--- config.mk ---
export PLATFORM = ihp-sg13g2
export DESIGN_NAME = quad_decoder_counter
export DESIGN_NICKNAME = d
export VERILOG_FILES = /design/src/rtl/quad_decoder_counter.sv
export SDC_FILE = /design/constraint.sdc
export NUM_CORES = 1
export LEC_CHECK = 0
export BUFFER_PORTS_ARGS = -buffer_cell sg13g2_buf_4
export CAP_MARGIN = 20
export CORE_AREA = 20 20 90 93
export DETAILED_ROUTE_END_ITERATION = 6
export DIE_AREA = 0 0 110 113
export PLACE_DENSITY = 0.53
export SLEW_MARGIN = 20
export SYNTH_ARGS = -nofsm -noshare
export SYNTH_HDL_FRONTEND = slang
export SYNTH_SLANG_ARGS = --single-unit
--- constraint.sdc ---
create_clock -name clk -period 3 [get_ports clk]
set_input_delay 0.6 -clock clk [delete_from_list [all_inputs] [get_ports clk]]
set_output_delay 0.6 -clock clk [all_outputs]
set_load 0.02 [all_outputs]
--- src/rtl/quad_decoder_counter.sv ---
// ---------------------------------------------------------------------------
// quad_decoder_counter
//   Quadrature decoder. Two asynchronous phase inputs are synchronized,
//   optionally glitch-filtered, and decoded into one-cycle up/down step
//   strobes. A wrapping position count follows the strobes. Transitions
//   where both phases change at once set a sticky error flag.
//
//   Optional feature macro: QUAD_FILTER_EN
//     When defined, each phase has a glitch filter after its synchronizer.
//     A new level is accepted only after FILTER_LEN consecutive cycles.
//
// Ports:
//   clk      in   system clock, rising edge
//   reset    in   asynchronous, active-high reset
//   t        in   count enable (decode continues when low)
//   quad_a   in   phase A, asynchronous
//   quad_b   in   phase B, asynchronous
//   err_clr  in   synchronous clear of err
//   up       out  one-cycle strobe per forward step
//   down     out  one-cycle strobe per reverse step
//   q        out  [WIDTH-1:0] position count, wraps mod 2^WIDTH
//   err      out  sticky illegal-transition flag
// ---------------------------------------------------------------------------

// Per-phase front end: synchronizer plus optional glitch filter.
//   run  : synchronizer has been filled since reset
//   dout : level presented to the decoder
//   dvld : dout holds a real (not reset-default) value
module qdc_phase #(
   parameter int SYNC_STAGES = 2,
   parameter int FILTER_LEN  = 3
) (
   input  logic clk,
   input  logic reset,
   input  logic run,
   input  logic din,
   output logic dout,
   output logic dvld
);
   if (SYNC_STAGES < 2 || FILTER_LEN < 1) begin : g_param_chk
      $error("qdc_phase: SYNC_STAGES must be >= 2 and FILTER_LEN >= 1");
   end

   logic [SYNC_STAGES-1:0] sync;
   logic                   sa;

   always_ff @(posedge clk or posedge reset) begin
      if (reset) sync <= '0;
      else       sync <= {sync[SYNC_STAGES-2:0], din};
   end

   assign sa = sync[SYNC_STAGES-1];

`ifdef QUAD_FILTER_EN
   localparam int CW = $clog2(FILTER_LEN + 1);

   logic          cand;     // previous synchronized sample
   logic [CW-1:0] hold;     // consecutive cycles sa has matched cand
   logic [CW-1:0] hold_nxt;
   logic          fout;
   logic          fvld;

   // Saturating run-length of the current synchronized level.
   always_comb begin
      hold_nxt = hold;
      if (sa != cand)                  hold_nxt = CW'(1);
      else if (hold != CW'(FILTER_LEN)) hold_nxt = hold + CW'(1);
   end

   // The filter is held idle until the synchronizer carries real pin data,
   // so reset zeros in the sync chain are never accepted as a level.
   always_ff @(posedge clk or posedge reset) begin
      if (reset) begin
         cand <= 1'b0;
         hold <= '0;
         fout <= 1'b0;
         fvld <= 1'b0;
      end else if (run) begin
         cand <= sa;
         hold <= hold_nxt;
         if (hold_nxt == CW'(FILTER_LEN)) begin
            fout <= sa;
            fvld <= 1'b1;
         end
      end
   end

   assign dout = fout;
   assign dvld = fvld;
`else
   assign dout = sa;
   assign dvld = run;
`endif
endmodule

module quad_decoder_counter #(
   parameter int WIDTH       = 4,
   parameter int SYNC_STAGES = 2,
   parameter int FILTER_LEN  = 3
) (
   input  logic             clk,
   input  logic             reset,
   input  logic             t,
   input  logic             quad_a,
   input  logic             quad_b,
   input  logic             err_clr,
   output logic             up,
   output logic             down,
   output logic [WIDTH-1:0] q,
   output logic             err
);
   // Bit 1 is phase A, bit 0 is phase B throughout.
   logic [1:0]             pins;
   logic [1:0]             dec_ab;
   logic [1:0]             dvld;
   logic [1:0]             prev_ab;
   logic                   primed;
   // vld_pipe[i] is set once i+1 edges have passed since reset release.
   logic [SYNC_STAGES-1:0] vld_pipe;
   logic                   fwd, rev, ill;

   assign pins = {quad_a, quad_b};

   for (genvar g = 0; g < 2; g++) begin : g_ph
      qdc_phase #(
         .SYNC_STAGES (SYNC_STAGES),
         .FILTER_LEN  (FILTER_LEN)
      ) u_ph (
         .clk   (clk),
         .reset (reset),
         .run   (vld_pipe[SYNC_STAGES-1]),
         .din   (pins[g]),
         .dout  (dec_ab[g]),
         .dvld  (dvld[g])
      );
   end

   // Gray-code successors: forward {a,b} -> {b,~a}, reverse {a,b} -> {~b,a}.
   // Both bits flipping is the only remaining change and is illegal.
   assign fwd = (dec_ab == {prev_ab[0], ~prev_ab[1]});
   assign rev = (dec_ab == {~prev_ab[0], prev_ab[1]});
   assign ill = &(dec_ab ^ prev_ab);

   always_ff @(posedge clk or posedge reset) begin
      if (reset) begin
         vld_pipe <= '0;
         primed   <= 1'b0;
         prev_ab  <= 2'b00;
         up       <= 1'b0;
         down     <= 1'b0;
         q        <= '0;
         err      <= 1'b0;
      end else begin
         vld_pipe <= {vld_pipe[SYNC_STAGES-2:0], 1'b1};
         up       <= 1'b0;
         down     <= 1'b0;
         err      <= err & ~err_clr;
         if (!primed) begin
            // First real sample becomes the reference; never a step.
            if (vld_pipe[SYNC_STAGES-1] && (&dvld)) begin
               primed  <= 1'b1;
               prev_ab <= dec_ab;
            end
         end else begin
            prev_ab <= dec_ab;
            if (ill) begin
               err <= 1'b1;                 // set wins over err_clr
            end else if (t && fwd) begin
               up <= 1'b1;
               q  <= q + WIDTH'(1);
            end else if (t && rev) begin
               down <= 1'b1;
               q    <= q - WIDTH'(1);
            end
         end
      end
   end
endmodule

--- ihp-sg13g2_excerpts/config.mk ---
# Excerpt of ihp-sg13g2/config.mk
# A value set with ?= is a default, which the design's own settings replace.
export DONT_USE_CELLS += \
sg13g2_lgcp_1 \
sg13g2_sighold \
sg13g2_slgcp_1 \
sg13g2_dfrbp_2
export MIN_ROUTING_LAYER    ?= Metal2
export MAX_ROUTING_LAYER    ?= Metal5
--- ihp-sg13g2_excerpts/tech.lef ---
# Excerpt of ihp-sg13g2/lef/sg13g2_tech.lef
LAYER Metal2
  TYPE ROUTING ;
  DIRECTION VERTICAL ;
  PITCH 0.48 ;
  WIDTH 0.20 ;
END Metal2
LAYER Metal3
  TYPE ROUTING ;
  DIRECTION HORIZONTAL ;
  PITCH 0.42 ;
  WIDTH 0.20 ;
END Metal3
LAYER Metal4
  TYPE ROUTING ;
  DIRECTION VERTICAL ;
  PITCH 0.48 ;
  WIDTH 0.20 ;
END Metal4
LAYER Metal5
  TYPE ROUTING ;
  DIRECTION HORIZONTAL ;
  PITCH 0.42 ;
  WIDTH 0.20 ;
END Metal5
# Excerpt of ihp-sg13g2/lef/sg13g2_stdcell.lef
SITE CoreSite
  CLASS CORE ;
  SIZE 0.48 BY 3.78 ;
END CoreSite
--- ihp-sg13g2_excerpts/setRC.tcl ---
# Excerpt of ihp-sg13g2/setRC.tcl
# Resistance in kohm and capacitance in pF, per um of wire. Final timing uses extracted values instead.
set_layer_rc -layer Metal2 -resistance 2.53519E-03 -capacitance 1.69121E-04
set_layer_rc -layer Metal3 -resistance 1.54329E-03 -capacitance 1.82832E-04
set_layer_rc -layer Metal4 -resistance 6.31424E-04 -capacitance 1.66454E-04
set_layer_rc -layer Metal5 -resistance 6.84051E-04 -capacitance 8.57431E-05
set_wire_rc -signal -resistance 2.07259E-03 -capacitance 1.73072E-04
set_wire_rc -clock -resistance 2.48603E-03 -capacitance 1.44812E-04
--- ihp-sg13g2_excerpts/cells.lib ---
/* Parts of the Liberty data used for synthesis and timing (excerpt, values as in the source). It
   holds, for a selection of cell families, the type with the most instances after synthesis (run
   1). It also covers part of the worst setup path after synthesis (run 1). Delay tables are given
   for some arcs of that path. Where several tables fit an arc's edges, the slowest sets its delay;
   tables that set no delay on this path are left out. Other cells, attributes and tables are
   omitted. */
/* ihp-sg13g2/lib/sg13g2_stdcell_typ_1p20V_25C.lib */
library (sg13g2_stdcell_typ_1p20V_25C) {
  delay_model : table_lookup;
  capacitive_load_unit (1,pf);
  leakage_power_unit : "1pW";
  time_unit : "1ns";
  voltage_unit : "1V";
  nom_temperature : 25;
  nom_voltage : 1.2;
  operating_conditions (sg13g2_stdcell_typ_1p20V_25C) {
    process : 1;
    temperature : 25;
    voltage : 1.2;
  }
  lu_table_template (TIMING_DELAY_7x7ds1) {
    variable_1 : input_net_transition;
    variable_2 : total_output_net_capacitance;
  }
  cell (sg13g2_and3_1) {
    area : 12.7008;
    cell_leakage_power : 146.662;
    pin (X) {
      direction : "output";
      function : "(A*B*C)";
      timing () {
        related_pin : "A";
        timing_sense : positive_unate;
        timing_type : combinational;
        cell_rise (TIMING_DELAY_7x7ds1) {
          index_1 ("0.0186, 0.0966, 0.174, 0.3294, 0.6408, 1.263, 2.5074");
          index_2 ("0.001, 0.0234, 0.039, 0.0648, 0.108, 0.18, 0.3");
          values ( \
            "0.0899004, 0.165508, 0.209471, 0.281288, 0.400776, 0.599982, 0.93139", \
            "0.1217, 0.197818, 0.242069, 0.313883, 0.43344, 0.632438, 0.963896", \
            "0.144849, 0.222502, 0.266775, 0.338806, 0.458543, 0.657591, 0.989024", \
            "0.178454, 0.258423, 0.302779, 0.374426, 0.494357, 0.693771, 1.02473", \
            "0.226037, 0.313478, 0.357944, 0.429448, 0.548757, 0.747438, 1.07902", \
            "0.290366, 0.391842, 0.437284, 0.509197, 0.628273, 0.826591, 1.15729", \
            "0.379862, 0.503933, 0.553789, 0.627627, 0.746553, 0.945485, 1.27672" \
          );
        }
      }
    }
    pin (A) {
      direction : "input";
      capacitance : 0.00253572;
    }
    pin (B) {
      direction : "input";
      capacitance : 0.00251441;
    }
    pin (C) {
      direction : "input";
      capacitance : 0.00252248;
    }
  }
  cell (sg13g2_buf_8) {
    area : 23.5872;
    pin (X) {
      direction : "output";
      function : "A";
      timing () {
        related_pin : "A";
        timing_sense : positive_unate;
        timing_type : combinational;
        cell_rise (TIMING_DELAY_7x7ds1) {
          index_1 ("0.0186, 0.0966, 0.174, 0.3294, 0.6408, 1.263, 2.5074");
          index_2 ("0.001, 0.1872, 0.312, 0.5184, 0.864, 1.44, 2.4");
          values ( \
            "0.0558704, 0.128711, 0.172578, 0.244419, 0.365035, 0.565099, 0.898737", \
            "0.0936785, 0.167695, 0.211413, 0.283443, 0.403843, 0.604508, 0.938082", \
            "0.118276, 0.194256, 0.23788, 0.309986, 0.430223, 0.630608, 0.964049", \
            "0.153844, 0.234287, 0.277558, 0.348997, 0.468887, 0.668695, 1.00243", \
            "0.202884, 0.292883, 0.335451, 0.406911, 0.526009, 0.725633, 1.05896", \
            "0.269509, 0.377137, 0.419155, 0.489546, 0.608051, 0.806617, 1.13888", \
            "0.359444, 0.487487, 0.536873, 0.606497, 0.725066, 0.923544, 1.25452" \
          );
        }
      }
    }
    pin (A) {
      direction : "input";
      capacitance : 0.00856578;
    }
  }
  cell (sg13g2_dfrbpq_1) {
    area : 48.9888;
    cell_leakage_power : 510.516;
    pin (Q) {
      direction : "output";
      function : "IQ";
    }
    pin (CLK) {
      direction : "input";
      capacitance : 0.00276968;
    }
    pin (D) {
      direction : "input";
      capacitance : 0.00141962;
    }
    pin (RESET_B) {
      direction : "input";
      capacitance : 0.00508666;
    }
    ff (IQ,IQN) {
      clear : "RESET_B'";
      clocked_on : "CLK";
      next_state : "D";
    }
  }
  cell (sg13g2_inv_1) {
    area : 5.4432;
    cell_leakage_power : 63.0032;
    pin (Y) {
      direction : "output";
      function : "!(A)";
    }
    pin (A) {
      direction : "input";
      capacitance : 0.00286745;
    }
  }
  cell (sg13g2_nor3_1) {
    area : 9.072;
    cell_leakage_power : 95.0841;
    pin (Y) {
      direction : "output";
      function : "!(A+B+C)";
    }
    pin (A) {
      direction : "input";
      capacitance : 0.00301098;
    }
    pin (B) {
      direction : "input";
      capacitance : 0.00302226;
    }
    pin (C) {
      direction : "input";
      capacitance : 0.00289876;
    }
  }
  cell (sg13g2_xnor2_1) {
    area : 14.5152;
    cell_leakage_power : 194.767;
    pin (Y) {
      direction : "output";
      function : "!(A^B)";
      timing () {
        related_pin : "B";
        timing_sense : positive_unate;
        timing_type : combinational;
        when : "A";
        cell_fall (TIMING_DELAY_7x7ds1) {
          index_1 ("0.0186, 0.0966, 0.174, 0.3294, 0.6408, 1.263, 2.5074");
          index_2 ("0.001, 0.0234, 0.039, 0.0648, 0.108, 0.18, 0.3");
          values ( \
            "0.0719399, 0.16319, 0.226812, 0.332832, 0.510714, 0.807499, 1.30246", \
            "0.103958, 0.197621, 0.261463, 0.36738, 0.544958, 0.841922, 1.3369", \
            "0.124748, 0.219568, 0.283388, 0.389361, 0.566959, 0.863857, 1.35867", \
            "0.154555, 0.252014, 0.315671, 0.421833, 0.598694, 0.895938, 1.39053", \
            "0.19492, 0.296388, 0.360298, 0.466335, 0.643191, 0.939194, 1.43381", \
            "0.244924, 0.354675, 0.419307, 0.524735, 0.701758, 0.997893, 1.49123", \
            "0.304219, 0.432399, 0.497355, 0.60497, 0.782212, 1.07803, 1.5721" \
          );
        }
      }
    }
    pin (A) {
      direction : "input";
      capacitance : 0.00562179;
    }
    pin (B) {
      direction : "input";
      capacitance : 0.00508831;
    }
  }
}
## Cells and area after synthesis (run 1), for the excerpt's cell types

Instances and area:

| cell | number | area of all instances (µm²) |
|---|---|---|
| dfrbpq_1 | 16 | 783.8 |
| xnor2_1 | 8 | 116.1 |
| inv_1 | 3 | 16.3 |
| and3_1 | 2 | 25.4 |
| nor3_1 | 2 | 18.1 |
| buf_8 | 1 | 23.6 |
| types not in the excerpt (13) | 16 | 179.6 |
| total | 48 | 1,163.0 |

## Slew, load and delay along the worst setup path after synthesis (run 1)

Ideal clock, no wire load.

| start of the path | value |
|---|---|
| kind | input -> register |
| arrival at the input port | 0.6000 ns |

Arc by arc:

| cell | timing arc | transitions | input slew (ns) | fanout | load (pF) | arc delay (ns) | arrival at the output (ns) |
|---|---|---|---|---|---|---|---|
| and3_1 | A -> X | rise -> rise | 0.0000 | 1 | 0.0087 | 0.1083 | 0.7083 |
| buf_8 | A -> X | rise -> rise | 0.0543 | 6 | 0.0187 | 0.0802 | 0.7885 |
| and4_1 | D -> X | rise -> rise | 0.0246 | 1 | 0.0035 | 0.1512 | 0.9396 |
| o21ai_1 | A2 -> Y | rise -> fall | 0.0434 | 1 | 0.0051 | 0.0645 | 1.0041 |
| xnor2_1 | B -> Y | fall -> fall | 0.0612 | 1 | 0.0014 | 0.0912 | 1.0953 |

| at the end point | value |
|---|---|
| arrival | 1.0953 ns |
| data required time | 2.8757 ns |
| setup slack | 1.7804 ns |

==> metrics.txt, run 1 <==
CP startpoint kind=register; Die Wd=110 microns; Residual DRC=0; Mapped Avg Cell Area=24.2 sq um; critical path arrival=0.59 ns; clock latency on the worst-skew pair=0.17 ns; critical path class=register to output pin; slowest CP cell=dfrbpq_1; maximum fanout along the worst path=7; CP max stage delay=0.26 ns; Clock Skew=0.000838 ns; post-CTS setup buffer count=0; Starting DRT DRC Count=5; Antenna Violating Nets Remaining=0; Die ar.=0.0124 sq mm; CTS max path bufs=2; area of the multi-input gates=332 sq um; RSZ-0062 raised after global routing=no; Max VDD drop=0.00165 V; FF-to-FF path depth=5; setup ws final=1.81 ns; n_diodes=0; syn_nets=54; Max Freq=842 MHz; fin. max-slew vios=0; pre-CTS setup slack=1.65 ns; Power Dens Cells=395 mW/mm^2; compound-gate portion of the synthesized area=2.49%; Yosys reg bits=16; mux cell area share after synthesis=3.28%; CTS Hold Bufs=0; row cnt=18; total of max-cap violations=0; Metal3 wire len=703 microns; nets=74; Metal4 wire len=0 microns; total gr overflow=0; starting density of the core=24.6%; Tcrit/Tclk final=39.6%; Stages on worst setup path=1; HPWL Detailed=1160 microns; total wire length=1430 microns; sequential fraction of the synthesis area=67.4%; WL/cell=21.6 microns; final core occ=29.6%; Synth cell types=19; WP buf/inv=1; max-fanout violation count=0; CP cell instances=buf_4; TritonCTS clock tree=done; vias in the first global route=398; commonest non-fill, non-tap cells in the layout=buf_4, dfrbpq_1, xnor2_1; # Taps=0; initial antenna violation count=0; global-route wire length before repair=2410 microns; cell count after synthesis=48; synthesis warning total=1; CP top delay family=flip-flops; Clock transition at path regs=0.03 ns; TritonCTS Sinks=16; top-level I/O count=13; RR Endpoint=q[3]$_DFFE_PP0P_; Lkg Pwr=214 nW; share of cells above drive strength 1=28.8%; CP startpoint=q[0]$_DFFE_PP0P_; final hold vios=0; Data required, critical path=2.40 ns; Tightest Pin Transition=0.208 ns; htree depth=2; Post-Syn Area=0.00116 sq mm; area delta synth->final=20.4%; CORE AREA=0.00474 sq mm; total chip power=0.554 mW; total CTS buffers=5; Hold WC Path Type=register to register; largest net degree at the start of global routing=9; R2R Path Start=g_ph[0].u_ph.sync[1]$_DFF_PP0_; crit path capture=q[0]; vias=344; DIE HEIGHT=113 microns; Metal2 wire length=723 microns; largest family of logic cells by synthesized area=XOR/XNOR gates; R2R setup slack=1.96 ns; post-synthesis xor/xnor area fraction=12.5%; Root Buffer=buf_4; setup tns final=0 ns; Reg area=784 sq um; global placement routability congestion=0.484; I/O Buffers=12; Slew headroom=91.7%; status=completed; simple logic cell fraction of the synthesized area=10.3%; Fill cells=325; GRT Util Overall=1.93%; minimum clock period=1.19 ns; drt pass-1 iters=2; CTS-repair resized insts=0; Critical Path End Type=output pin; Finish-stage setup viols=0; DR vias/cell=5.21; most common cell after layout, fill and taps aside=buf_4
[stage by stage]
stage / std cells / hold WS [ns] / area (sq um)
finish: 66 / 0.193 / 1400
global route: 66 / 0.196 / 1400
CTS: 66 / 0.194 / 1400
detailed placement: 61 / 0.185 / 1330
global placement: 61 / 0.185 / 1330
floorplan: 48 / 0.184 / 1160
[cell type report]
cell class | count | area share, %
Inverter | 3 | 1.17
Timing Repair Buffer | 14 | 13.5
Multi-Input combinational cell | 27 | 23.7
Tie cell | 1 | 0.518
Sequential cell | 16 | 56.0
Clock buffer | 5 | 5.18
[report_power, final]
group / switching [mW] / total, mW / internal (mW)
combinational: 0.0407 / 0.0947 / 0.0540
sequential: 0.0250 / 0.356 / 0.331
clock: 0.0420 / 0.103 / 0.0608
total: 0.108 / 0.554 / 0.446
[sequential cells by signal, summed over array words and instances (netlist names)]
signal and count:
prev_ab 2, primed 1, g_ph.u_ph.sync 4, vld_pipe 2, down 1, q 4, err 1, up 1
[Yosys cell counts]
library cell   n  area, sq um
nor2_1         1         7.26
nor2_2         1         10.9
o21ai_1        2         18.1
nor4_1         1         10.9
xor2_1         2         29.0
xnor2_1        8          116
and2_1         1         9.07
and3_1         2         25.4
mux2_1         1         18.1
dfrbpq_1      16          784
buf_8          1         23.6
or2_1          1         9.07
nand2_1        2         14.5
tiehi          1         7.26
nor3_1         2         18.1
and4_1         1         14.5
inv_1          3         16.3
mux2_2         1         20.0
a22oi_1        1         10.8
[kinds of logic after synthesis]
logic type      after synthesis
other cells                   1
buf+inv                       4
flops                        16
mux                           2
compound gates                3
xor+xnor                     10
simple gates                 12
[layer usage]
layer,track usage [%],vias up,part of all wire [%]
Metal5,0,-,0
Metal4,0,0,0
Metal3,3.65,0,49
Metal2,4.11,136,51
Metal1,-,208,-
[worst min-delay path by stage]
stage	start	end	slack, ns	depth (start not counted)
floorplan	g_ph[0].u_ph.sync[0]$_DFF_PP0_	g_ph[0].u_ph.sync[1]$_DFF_PP0_	0.18	0
finish	g_ph[0].u_ph.sync[0]$_DFF_PP0_	g_ph[0].u_ph.sync[1]$_DFF_PP0_	0.19	0
detailed placement	vld_pipe[0]$_DFF_PP0_	vld_pipe[1]$_DFF_PP0_	0.18	0
global route	vld_pipe[0]$_DFF_PP0_	vld_pipe[1]$_DFF_PP0_	0.20	0
global placement	vld_pipe[0]$_DFF_PP0_	vld_pipe[1]$_DFF_PP0_	0.18	0
CTS	vld_pipe[0]$_DFF_PP0_	vld_pipe[1]$_DFF_PP0_	0.19	0
(Power assumes the default switching activity.)
==> run 2: changes to the inputs <==
- PLACE_DENSITY: 0.53 -> 0.54
- clock period: 3 -> 1 ns (I/O delays scaled with it)
==> run 2 against run 1 <==
Clock-buffer cell count stayed put. Combinational power increased to 3.1 times the previous value. Flip-flop and latch count is the same. Utilization rose by 1.0 points. Worst hold slack got worse by 0.085 ns. Clock power rose to 3.1 times the previous value. Register-to-register slack worse by 1.9 ns. Sequential share of layout area fell by 1.7 points. Clock skew rose by 0.0013 ns. Worst setup slack worse by 1.8 ns. Critical path type is now register to register. Largest power group unchanged.
==> metrics.txt, run 2 (same netlist as run 1, synthesis figures left out) <==
R2R Path Start=prev_ab[1]$_DFFE_PP0P_ (was g_ph[0].u_ph.sync[1]$_DFF_PP0_); Cells after DPL=64 (was 61); area delta synth->final=24.5% (was 20.4%); RR Endpoint=q[3]$_DFFE_PP0P_ (unchanged); CP startpoint kind=register (unchanged); Finish-stage setup viols=0 (unchanged); GRT Util Overall=1.99% (was 1.93%); final core occ=30.6% (was 29.6%); vias=362 (was 344); Max VDD drop=0.00530 V (was 0.00165 V); largest net degree at the start of global routing=8 (was 9); fin. max-slew vios=0 (unchanged); Metal3 GRT Util=3.85% (was 3.65%); total of max-cap violations=0 (unchanged); # Taps=0 (unchanged); Antenna Violating Nets Remaining=0 (unchanged); nets=79 (was 74); Tcrit/Tclk final=95.0%; FF-to-FF path depth=5 (unchanged); Starting DRT DRC Count=16 (was 5); pre-CTS setup slack=0.0333 ns (was 1.65 ns); Die Wd=110 microns (unchanged); clock latency on the worst-skew pair=0.18 ns (was 0.17 ns); CP max stage delay=0.19 ns (was 0.26 ns); top-level I/O count=13 (unchanged); CORE AREA=0.00474 sq mm (unchanged); HPWL Detailed=1170 microns (was 1160 microns); CP startpoint=prev_ab[1]$_DFFE_PP0P_ (was q[0]$_DFFE_PP0P_); Metal2 GRT Util=4.11% (unchanged); starting density of the core=24.6% (unchanged); total gr overflow=0 (unchanged); DR vias/cell=5.10 (was 5.21); setup tns final=0 ns (unchanged); max-fanout violation count=0 (unchanged); R2R setup slack=0.05 ns (was 1.96 ns); RSZ-0062 raised after global routing=yes (was no); WL/cell=20.7 microns (was 21.6 microns); n_diodes=0 (unchanged); setup ws final=0.0498 ns (was 1.81 ns); area of the multi-input gates=332 sq um (unchanged); layer carrying the most global-route usage=Metal2 (unchanged); Data required, critical path=1.06 ns (was 2.40 ns); Tightest Pin Transition=0.170 ns (was 0.208 ns); I/O Buffers=12 (unchanged); total wire length=1470 microns (was 1430 microns); initial antenna violation count=0 (unchanged); Power Dens Cells=1160 mW/mm^2 (was 395 mW/mm^2); CP cell instances=xor2_1 > and3_2 > and4_1 > o21ai_1 > xnor2_1 (was buf_4); Max Freq=1050 MHz; Post-Layout Inst Area=0.00145 sq mm (was 0.00140 sq mm); total CTS buffers=5 (unchanged); final hold vios=0 (unchanged); maximum fanout along the worst path=6 (was 7); Slew headroom=93.2% (was 91.7%); Critical Path End Type=register (was output pin); Metal4 Track Usage GR=0% (unchanged); drt pass-1 iters=4 (was 2); Die ar.=0.0124 sq mm (unchanged); minimum clock period=0.950 ns; critical path arrival=1.01 ns (was 0.59 ns); vias in the first global route=395 (was 398); global-route wire length before repair=2420 microns (was 2410 microns); slowest CP cell=dfrbpq_1 (unchanged); TritonCTS clock tree=done (unchanged); area post-placement=0.00136 sq mm (was 0.00133 sq mm); crit path capture=q[3]$_DFFE_PP0P_ (was q[0]); Residual DRC=0 (unchanged); most common cell after layout, fill and taps aside=buf_4 (unchanged); Reg area=786 sq um (was 784 sq um); htree depth=2 (unchanged); critical path class=register to register (was register to output pin); DIE HEIGHT=113 microns (unchanged); row cnt=18 (unchanged); Root Buffer=buf_4 (unchanged); Clock Skew=0.00214 ns (was 0.000838 ns); Clock transition at path regs=0.03 ns (about the same); Lkg Pwr=213 nW (was 214 nW); share of cells above drive strength 1=32.4% (was 28.8%); Fill cells=319 (was 325); CTS max path bufs=2 (unchanged); commonest non-fill, non-tap cells in the layout=buf_4, dfrbpq_1, xnor2_1 (unchanged); Hold WC Path Type=input pin to register (was register to register); TritonCTS Sinks=16 (unchanged); Cell Count, Final, Fillers Out=71 (was 66); status=completed (unchanged); biggest regs=g_ph.u_ph.sync (4), q (4) (unchanged); global placement routability congestion=0.476 (was 0.484)
==> run 2: critical path, delay by kind of cell, from the launching register on <==
| kind | cells | cell delay (ns) |
|---|---|---|
| simple gates | 2 | 0.36 |
| flops | 1 | 0.19 |
| compound gates | 1 | 0.07 |
| xor+xnor | 2 | 0.21 |
==> run 2: layer usage <==
| layer | up-vias | wire length [microns] | part of all wire, % |
|---|---|---|---|
| Metal1 | 217 | - | - |
| Metal2 | 145 | 738 | 50 |
| Metal3 | 0 | 734 | 50 |
| Metal4 | 0 | 0 | 0 |
| Metal5 | - | 0 | 0 |
==> run 2: how the worst min path moves through the flow <==
stage | start | endpoint | depth (start not counted)
2_1_floorplan | g_ph[0].u_ph.sync[0]$_DFF_PP0_ | g_ph[0].u_ph.sync[1]$_DFF_PP0_ | 0
3_3_place_gp | g_ph[1].u_ph.sync[0]$_DFF_PP0_ | g_ph[1].u_ph.sync[1]$_DFF_PP0_ | 0
3_5_place_dp | vld_pipe[0]$_DFF_PP0_ | vld_pipe[1]$_DFF_PP0_ | 0
4_1_cts | quad_a | g_ph[1].u_ph.sync[0]$_DFF_PP0_ | 1
5_1_grt | quad_b | g_ph[0].u_ph.sync[0]$_DFF_PP0_ | 1
6_report | quad_b | g_ph[0].u_ph.sync[0]$_DFF_PP0_ | 1
==> run 2: timing repair <==
action | in CTS | in global routing
setup endpoints to repair | 0 | 3
resized for setup | 0 | 2
setup buffers | 0 | 2
hold buffers | 0 | 0
==> run 2: power by group <==
| part | internal [mW] | switching [mW] |
|---|---|---|
| logic | 0.169 | 0.127 |
| registers | 0.993 | 0.0734 |
| clock network | 0.183 | 0.133 |
| total | 1.34 | 0.333 |
==> run 2: metrics by stage <==
| step | hold WS, ns | power (mW) |
|---|---|---|
| 2_1_floorplan | 0.184 | 1.22 |
| 3_3_place_gp | 0.185 | 1.37 |
| 3_5_place_dp | 0.184 | 1.37 |
| 4_1_cts | 0.102 | 1.69 |
| 5_1_grt | 0.0940 | 1.75 |
| 6_report | 0.108 | 1.68 |
==> run 2: final cells by class <==
type	instances	area share, %
Clock buffer	5	5.01
Inverter	3	1.13
Multi-Input combinational cell	27	22.9
Sequential cell	16	54.3
Tie cell	1	0.501
Timing Repair Buffer	19	16.2
